[config.mk]
export PLATFORM = ihp-sg13g2
export DESIGN_NAME = systolic_result_drain_flat
export DESIGN_NICKNAME = d
export VERILOG_FILES = /design/src/rtl/systolic_result_drain_if.sv /design/src/rtl/systolic_result_drain.sv /design/src/flat_wrapper.sv
export SDC_FILE = /design/constraint.sdc
export NUM_CORES = 2
export LEC_CHECK = 0
export ABC_AREA = 0
export BUFFER_PORTS_ARGS = -buffer_cell sg13g2_buf_2
export CAP_MARGIN = 20
export CORE_MARGIN = 25
export CORE_UTILIZATION = 40
export CTS_CLUSTER_DIAMETER = 60
export DETAILED_ROUTE_END_ITERATION = 7
export HOLD_SLACK_MARGIN = 0.05
export PLACE_DENSITY = 0.71
export SLEW_MARGIN = 20
export SYNTH_ARGS = -nofsm -noshare
export SYNTH_HDL_FRONTEND = slang
export SYNTH_SLANG_ARGS = --single-unit
[constraint.sdc]
create_clock -name clk -period 2.1 [get_ports clk]
set_input_delay 0 -clock clk [delete_from_list [all_inputs] [get_ports clk]]
set_output_delay 0 -clock clk [all_outputs]
set_load 0.05 [all_outputs]
[src/rtl/systolic_result_drain_if.sv]
// Output beat bus of the systolic result drain.
//   m_valid / m_ready : valid/ready handshake, beat transfers when both high
//   m_data            : raw signed result element
//   m_pixel           : scaled, clamped 8-bit pixel of m_data
//   m_row / m_col     : matrix coordinates of the current beat
//   m_last            : marks the final element (N-1, N-1) of a frame
interface systolic_result_drain_if #(
  parameter int DATA_W = 16,
  parameter int IDX_W  = 4
);
  logic                     m_valid;
  logic                     m_ready;
  logic signed [DATA_W-1:0] m_data;
  logic [7:0]               m_pixel;
  logic [IDX_W-1:0]         m_row;
  logic [IDX_W-1:0]         m_col;
  logic                     m_last;

  modport master (
    output m_valid, m_data, m_pixel, m_row, m_col, m_last,
    input  m_ready
  );

  modport slave (
    input  m_valid, m_data, m_pixel, m_row, m_col, m_last,
    output m_ready
  );
endinterface

[src/rtl/systolic_result_drain.sv]
// Output-side reader for the weight-stationary systolic array.
// Detects the rising edge of the array's done strobe, snapshots the N x N
// signed result matrix after CAPTURE_DELAY cycles, then streams it row-major,
// one element per valid/ready handshake, with a scaled 8-bit pixel per beat.
// Ports:
//   clk, rst_n      : clock, asynchronous active-low reset
//   arr_done_i      : done level from the array
//   arr_result_i    : parallel result matrix [row][col]
//   m               : beat bus (master side)
//   busy            : high whenever the FSM is not idle
//   overrun         : sticky, a new result arrived mid-stream and was dropped
//   clear_overrun   : synchronous clear of overrun (a same-cycle set wins)
module systolic_result_drain #(
  parameter int N             = 10,
  parameter int DATA_W        = 16,
  parameter int SHIFT         = 7,
  parameter int CAPTURE_DELAY = 1,
  parameter int IDX_W         = $clog2(N)
) (
  input  logic                               clk,
  input  logic                               rst_n,
  input  logic                               arr_done_i,
  input  logic [N-1:0][N-1:0][DATA_W-1:0]    arr_result_i,
  systolic_result_drain_if.master            m,
  output logic                               busy,
  output logic                               overrun,
  input  logic                               clear_overrun
);

  typedef enum logic [1:0] {
    S_IDLE,
    S_WAIT,
    S_STREAM
  } state_t;

  localparam logic [IDX_W-1:0] LAST_IDX = IDX_W'(N - 1);
  localparam logic [1:0]       CNT_LOAD = 2'((CAPTURE_DELAY == 0) ? 0 : CAPTURE_DELAY - 1);

  state_t                          state_q, state_d;
  logic                            done_q;
  logic [1:0]                      cnt_q, cnt_d;
  logic [IDX_W-1:0]                row_q, row_d;
  logic [IDX_W-1:0]                col_q, col_d;
  logic                            overrun_q, overrun_d;
  logic [N-1:0][N-1:0][DATA_W-1:0] snap_q, snap_d;

  logic                     rise;
  logic                     valid;
  logic                     fire;
  logic                     at_last;
  logic                     capture;
  logic                     start_frame;
  logic                     overrun_set;
  logic signed [DATA_W-1:0] elem;
  logic signed [DATA_W-1:0] shifted;
  logic [7:0]               pixel;

  assign rise    = arr_done_i && !done_q;
  assign valid   = (state_q == S_STREAM);
  assign fire    = valid && m.m_ready;
  assign at_last = (row_q == LAST_IDX) && (col_q == LAST_IDX);

  always_comb begin
    state_d     = state_q;
    cnt_d       = cnt_q;
    row_d       = row_q;
    col_d       = col_q;
    capture     = 1'b0;
    start_frame = 1'b0;
    overrun_set = 1'b0;

    case (state_q)
      S_IDLE: begin
        start_frame = rise;
      end
      S_WAIT: begin
        // Edges seen while waiting belong to the frame already being captured.
        if (cnt_q == 2'd0) begin
          capture = 1'b1;
          state_d = S_STREAM;
          row_d   = '0;
          col_d   = '0;
        end else begin
          cnt_d = cnt_q - 2'd1;
        end
      end
      S_STREAM: begin
        if (fire) begin
          if (at_last) begin
            row_d       = '0;
            col_d       = '0;
            state_d     = S_IDLE;
            // An edge coinciding with the final transfer starts the next frame.
            start_frame = rise;
          end else if (col_q == LAST_IDX) begin
            col_d = '0;
            row_d = row_q + 1'b1;
          end else begin
            col_d = col_q + 1'b1;
          end
        end
        overrun_set = rise && !(fire && at_last);
      end
      default: begin
        state_d = S_IDLE;
      end
    endcase

    if (start_frame) begin
      row_d = '0;
      col_d = '0;
      if (CAPTURE_DELAY == 0) begin
        capture = 1'b1;
        state_d = S_STREAM;
      end else begin
        cnt_d   = CNT_LOAD;
        state_d = S_WAIT;
      end
    end
  end

  always_comb begin
    snap_d    = capture ? arr_result_i : snap_q;
    overrun_d = overrun_set || (overrun_q && !clear_overrun);
  end

  always_ff @(posedge clk or negedge rst_n) begin
    if (!rst_n) begin
      state_q   <= S_IDLE;
      done_q    <= 1'b0;
      cnt_q     <= '0;
      row_q     <= '0;
      col_q     <= '0;
      overrun_q <= 1'b0;
      snap_q    <= '0;
    end else begin
      state_q   <= state_d;
      done_q    <= arr_done_i;
      cnt_q     <= cnt_d;
      row_q     <= row_d;
      col_q     <= col_d;
      overrun_q <= overrun_d;
      snap_q    <= snap_d;
    end
  end

  // Pixel: arithmetic shift keeps the sign so negatives clamp to 0.
  always_comb begin
    elem    = $signed(snap_q[row_q][col_q]);
    shifted = elem >>> SHIFT;
    if (shifted[DATA_W-1]) begin
      pixel = 8'd0;
    end else if (shifted > $signed(DATA_W'(255))) begin
      pixel = 8'd255;
    end else begin
      pixel = shifted[7:0];
    end
  end

  assign m.m_valid = valid;
  assign m.m_data  = elem;
  assign m.m_pixel = pixel;
  assign m.m_row   = row_q;
  assign m.m_col   = col_q;
  assign m.m_last  = valid && at_last;
  assign busy      = (state_q != S_IDLE);
  assign overrun   = overrun_q;

endmodule

[src/flat_wrapper.sv]
// flat-port wrapper written by rule: the top's interface ports become plain ports
module systolic_result_drain_flat 
#(
  parameter int N             = 10,
  parameter int DATA_W        = 16,
  parameter int SHIFT         = 7,
  parameter int CAPTURE_DELAY = 1,
  parameter int IDX_W         = $clog2(N)
)
  (clk, rst_n, arr_done_i, arr_result_i, busy, overrun, clear_overrun, m_m_valid, m_m_data, m_m_pixel, m_m_row, m_m_col, m_m_last, m_m_ready);
  systolic_result_drain_if #(.DATA_W(DATA_W), .IDX_W(IDX_W)) m_i ();
  input  logic clk;
  input  logic rst_n;
  input  logic arr_done_i;
  input  logic [N-1:0][N-1:0][DATA_W-1:0] arr_result_i;
  output logic busy;
  output logic overrun;
  input  logic clear_overrun;
  output wire logic [$bits(m_i.m_valid)-1:0] m_m_valid;
  output wire logic [$bits(m_i.m_data)-1:0] m_m_data;
  output wire logic [$bits(m_i.m_pixel)-1:0] m_m_pixel;
  output wire logic [$bits(m_i.m_row)-1:0] m_m_row;
  output wire logic [$bits(m_i.m_col)-1:0] m_m_col;
  output wire logic [$bits(m_i.m_last)-1:0] m_m_last;
  input wire logic [$bits(m_i.m_ready)-1:0] m_m_ready;
  assign m_m_valid = m_i.m_valid;
  assign m_m_data = m_i.m_data;
  assign m_m_pixel = m_i.m_pixel;
  assign m_m_row = m_i.m_row;
  assign m_m_col = m_i.m_col;
  assign m_m_last = m_i.m_last;
  assign m_i.m_ready = m_m_ready;
  systolic_result_drain #(.N(N), .DATA_W(DATA_W), .SHIFT(SHIFT), .CAPTURE_DELAY(CAPTURE_DELAY), .IDX_W(IDX_W)) u_core (.clk(clk), .rst_n(rst_n), .arr_done_i(arr_done_i), .arr_result_i(arr_result_i), .m(m_i), .busy(busy), .overrun(overrun), .clear_overrun(clear_overrun));
endmodule
# [Word level (Yosys, flattened, before mapping)]
# Index checks and enable logic that the tools add are counted.
[word_totals] ff_bits=1614
[classes] n_mux=31 magnitude_cmp=3 reduce_logical=20 n_addsub=3 eq_ne=10
[ops] op="$bmux W160 S4" count=1
[ops] op="$mux W160" count=1
[ops] op="$bmux W16 S4" count=1
[ops] op="$mux W4" count=9
[ops] op="$mux W16" count=1
[ops] op="$mux W8" count=2
[ops] op="$pmux W4 S2" count=2
[ops] op="$mux W2" count=7
[ops] op="$lt A4 B5 Y1 const B" count=2
[ops] op="$gt A9 B9 Y1 const B" count=1
[ops] op="$add A4 B1 Y4 const B" count=2
[ops] op="$eq A4 B4 Y1 const B" count=2
[ops] op="$reduce_and A4 Y1" count=2
[ops] op="$logic_and A1 B1 Y1" count=7
[ops] op="$ne A3 B3 Y1 const B" count=2
[ops] op="$pmux W2 S3" count=1
[ops] op="$mux W1" count=5
[ops] op="$logic_not A2 Y1" count=2
[ops] op="$ne A2 B1 Y1 const B" count=2
[ops] op="$ne A4 B4 Y1 const B" count=1
[ops] op="$reduce_bool A2 Y1" count=2
[ops] op="$logic_not A1 Y1" count=3
[ops] op="$ne A3 B1 Y1 const B" count=1
[ops] op="$reduce_and A3 Y1" count=1
[ops] op="other kinds (7)" count=7

# [Longest topological paths before layout]
[logic_depth] ltp_word=7 ltp_mapped=12 depth_no_buf=7

# [Least setup slack after synthesis]
# Ideal clock, no wire load.
[synth_timing] path_type="register to output" from="register u_core.row_q[0] (netlist: u_core.m.m_row[0])" to="output port m_m_pixel[3]" stages_incl_launch_ff=11 t_arrival_ns=1.865 slack_ns=0.235 path_cell_list="dfrbpq_1 -> buf_16 -> buf_16 -> buf_16 -> buf_8 -> buf_8 -> o21ai_1 -> a221oi_1 -> a221oi_1 -> or3_1 -> a221oi_1"
[synth_between] elab_chain_len=7
[synth_lines] item="start: declaration" line_no="systolic_result_drain.sv:42" source="logic [IDX_W-1:0] row_q, row_d;"
[synth_lines] item="start signal: assignment" line_no="systolic_result_drain.sv:140" source="row_q <= row_d;"
[synth_lines] item="$bmux W160 S4 *" line_no="systolic_result_drain.sv:149" source="elem = $signed(snap_q[row_q][col_q]);"
[synth_lines] item="$mux W160 (implied by the code) *" line_no="systolic_result_drain.sv:149"
[synth_lines] item="$bmux W16 S4 *" line_no="systolic_result_drain.sv:149"
[synth_lines] item="$mux W16 (implied by the code) *" line_no="systolic_result_drain.sv:149"
[synth_lines] item="$gt A9 B9 Y1" line_no="systolic_result_drain.sv:153" source="end else if (shifted > $signed(DATA_W'(255))) begin"
[synth_lines] item="$mux W8" line_no="systolic_result_drain.sv:153"
[synth_lines] item="$mux W8 *" line_no="systolic_result_drain.sv:151" source="if (shifted[DATA_W-1]) begin"
[synth_lines] item="end: declaration" line_no="flat_wrapper.sv:21" source="output wire logic [$bits(m_i.m_pixel)-1:0] m_m_pixel;"
# Mark *: on every way between the ends. The rest lies on a longest branch, timed or not. The select of a mux whose other input is x is not followed.

# [Worst setup path after layout]
[layout_timing] from="register u_core.row_q[0] (netlist: u_core.m.m_row[0])" to="output port m_m_data[3]"
[layout_between] elab_chain_len=4
[layout_lines] item="$bmux W160 S4" line_no="systolic_result_drain.sv:149"
[layout_lines] item="$mux W160 (implied by the code)" line_no="systolic_result_drain.sv:149"
[layout_lines] item="$bmux W16 S4" line_no="systolic_result_drain.sv:149"
[layout_lines] item="$mux W16 (implied by the code)" line_no="systolic_result_drain.sv:149"
[layout_lines] item="end: declaration" line_no="flat_wrapper.sv:20" source="output wire logic [$bits(m_i.m_data)-1:0] m_m_data;"
# Every way passes these cells. The select of a mux whose other input is x is not followed.

==> metrics.md <==
| Metric | Value |
|---|---|
| Status | `finished, violations left` |
| Failing checks | `max-fanout violations, negative setup slack` |
| I/O pin total | `1641` |
| 1st-iter DRT viols | `11900` |
| Metal3 wire length | `282000 um` |
| First-pass detailed-route iteration total | `8` |
| Dpl ws | `-731 ps` |
| Nets | `12800` |
| Final cell count without fillers | `11300` |
| CTS Root Cell | `buf_16` |
| Post-Syn Nets | `6859` |
| Post-synthesis register bit count | `1614` |
| Tapcells | `0` |
| Crit Path Category | `flip-flop to primary output` |
| Worst Setup Slack, final | `-1030 ps` |
| CTS clk-pin slew, worst paths | `30 ps` |
| Max Cap Violations | `0` |
| Commonest non-fill, non-tap cell in the layout | `dlygate4sd3_1` |
| Clk Latency, worst-skew pair | `490 ps` |
| RD Place Congestion | `0.664` |
| LEAKAGE | `10.2 uW` |
| RSZ-0062 raised after global routing | `yes` |
| Max Fanout on Critical Path | `8` |
| Share of cells above drive strength 1 | `0.236` |
| Core region area | `344000 um2` |
| Worst ir drop on vdd | `0.0140 V` |
| Hold Crit Class | `input port to flip-flop` |
| Yosys warning count | `1` |
| Max-slew headroom | `0.742` |
| Max-fanout violation count | `1` |
| DR DRC count | `0` |
| Post-layout util | `0.668` |
| Avg WL per Cell | `62.0 um` |
| CTS tree | `done` |
| PwrDens | `699 nW/um2` |
| Die area | `407000 um2` |
| Hold Slack | `161 ps` |
| Worst Clk Skew | `21.7 ps` |
| Data required, critical path | `2100 ps` |
| Mapped Cells | `5254` |
| Area Growth Syn to Fin | `66.3%` |
| # clock sinks | `1614` |
| Worst r2r path cells | `9` |
| Count of different cell masters after synthesis | `37` |
| CP Capture Type | `primary output` |
| CP startpoint kind | `flip-flop` |
| Post-Route WL | `704000 um` |
| Hold path depth | `3` |
| GRT Overall Usage | `0.176` |
| CTS max path bufs | `4` |
| Max-slew violations | `0` |
| Vias in the first global route | `70100` |
| Die height | `638 um` |
| Starting Density | `0.402` |
| Number of buffers created by CTS | `311` |
| Cell area after synthesis | `138000 um2` |
| First-pass GRT wire length | `755000 um` |
| Sequential-to-total area share from yosys stat | `0.571` |
| Initial antenna violation count | `102` |
| # port buffers | `1640` |
| Die width | `638 um` |
| Via density | `7.45` |
| GRT overflow | `0` |
| Fmax | `319 MHz` |
| Final period util | `1.49` |
| Rows | `155` |
| CP arrival | `3130 ps` |
| Wl on Metal2 | `311000 um` |
| Placed Instances | `7697` |
| DPL Wire Length | `430000 um` |
| Antenna viol nets, final | `0` |
| Setup violators final | `24` |
| Largest net degree at the start of global routing | `17` |
| Metal4 Routed Length | `105000 um` |
| Worst Tran Pin Value | `646 ps` |
| H-Tree Depth | `6` |
| Period minus WS final | `3130 ps` |
| Hold Vio Cnt, Final | `0` |
| Routed via count | `84500` |
| Syn_area_per_cell | `26.3 um2` |
| Most frequent cells in the layout | `dlygate4sd3_1, buf_2, mux2_1` |
==> layout make-up <==
cell class,instances,area [um2]
diodes,58,316
fillers,12900,114000
clock inverters,45,343
clock buffers,365,16300
repair buffers,6042,80800
inverters,27,185
multi-input cells,3196,53100
flip-flops and latches,1614,79100
==> cell usage after synthesis, drive strengths merged <==
master / instances / share of area
buf: 417 / 0.046
a21o: 10 / 0.00092
inv: 27 / 0.0012
and3: 6 / 0.00055
xnor2: 3 / 0.00031
nand2: 111 / 0.0059
mux2: 1846 / 0.24
nor3: 47 / 0.0032
mux4: 229 / 0.063
nor4: 8 / 0.00094
nand3: 62 / 0.0041
and4: 1 / 0.00010
or4: 2 / 0.00021
a21oi: 146 / 0.0096
nor2b: 43 / 0.0028
dfrbpq: 1614 / 0.57
or2: 19 / 0.0012
a22oi: 41 / 0.0032
nand4: 15 / 0.0012
a221oi: 90 / 0.0094
nand2b: 113 / 0.0074
o21ai: 261 / 0.017
and2: 13 / 0.00085
or3: 4 / 0.00037
nor2: 124 / 0.0066
nand3b: 2 / 0.00018
==> stage by stage <==
| stage | power (uW) | area [um2] | setup TNS (ps) |
|---|---|---|---|
| 3_5_place_dp | 110000 | 159000 | -7580 |
| 2_1_floorplan | 92200 | 138000 | 0 |
| 3_3_place_gp | 110000 | 159000 | -7110 |
| 4_1_cts | 150000 | 204000 | -19430 |
| 5_1_grt | 164000 | 230000 | -24470 |
| 6_report | 161000 | 230000 | -17910 |
==> worst max-delay path: stages, from the launching register on <==
cell	delay (ps)
dfrbpq_2	230
buf_16	110
buf_16	80
buf_4	110
buf_1	180
buf_1	210
o21ai_1	120
a22oi_1	150
nand3_1	220
o21ai_1	230
o21ai_1	150
o21ai_1	540
buf_2	250
buf_16	100
==> report_power, final <==
group	internal [uW]	total [uW]	switching (uW)
Clock	24900	37700	12800
Combinational	27500	52100	24500
Sequential	62700	71100	8390
==> repair_timing <==
| action | CTS | global route |
|---|---|---|
| gates resized for setup | 226 | 113 |
| setup buffers | 41 | 27 |
| endpoints found under the hold margin | 1634 | 824 |
| pin swaps | 96 | 78 |
| hold buffers | 1629 | 1497 |
| endpoints found under the setup margin | 25 | 56 |
| gates cloned | 0 | 0 |
==> sequential cells by signal, indices dropped and copies added (netlist names) <==
name,cells
u_core.m.m_row,4
u_core.overrun,1
u_core.state_q,2
u_core.snap_q,1600
u_core.done_q,1
u_core.cnt_q,2
u_core.m.m_col,4
==> worst paths after layout <==
path	from	endpoint	slack, ps
max	u_core.m.m_row[0]	m_m_data[3]	-1030
max in group asynchronous	rst_n	u_core.snap_q[95]	750
min	arr_result_i[987]	u_core.snap_q[987]	160
min reg2reg	u_core.cnt_q[1]	u_core.cnt_q[1]	310
max reg2reg	u_core.state_q[1]	u_core.snap_q[1468]	130
min in group asynchronous	rst_n	u_core.snap_q[94]	210
==> logic make-up after synthesis <==
logic type	after synthesis	synth area share
AOI/OAI and AO/OA	548	0.0403
xor gates and xnor gates	3	0.000315
buffers and inverters	444	0.0473
DFF	1614	0.571
muxes	2075	0.305
and+or+nand+nor	570	0.0357
==> per-layer routing <==
metal	track usage	part of all wire	vias up
Metal1	-	-	33000
Metal2	0.391	0.44	42400
Metal3	0.288	0.40	8650
Metal4	0.0334	0.15	461
Metal5	0.00289	0.0074	-
Power figures use the tool's default switching activity.
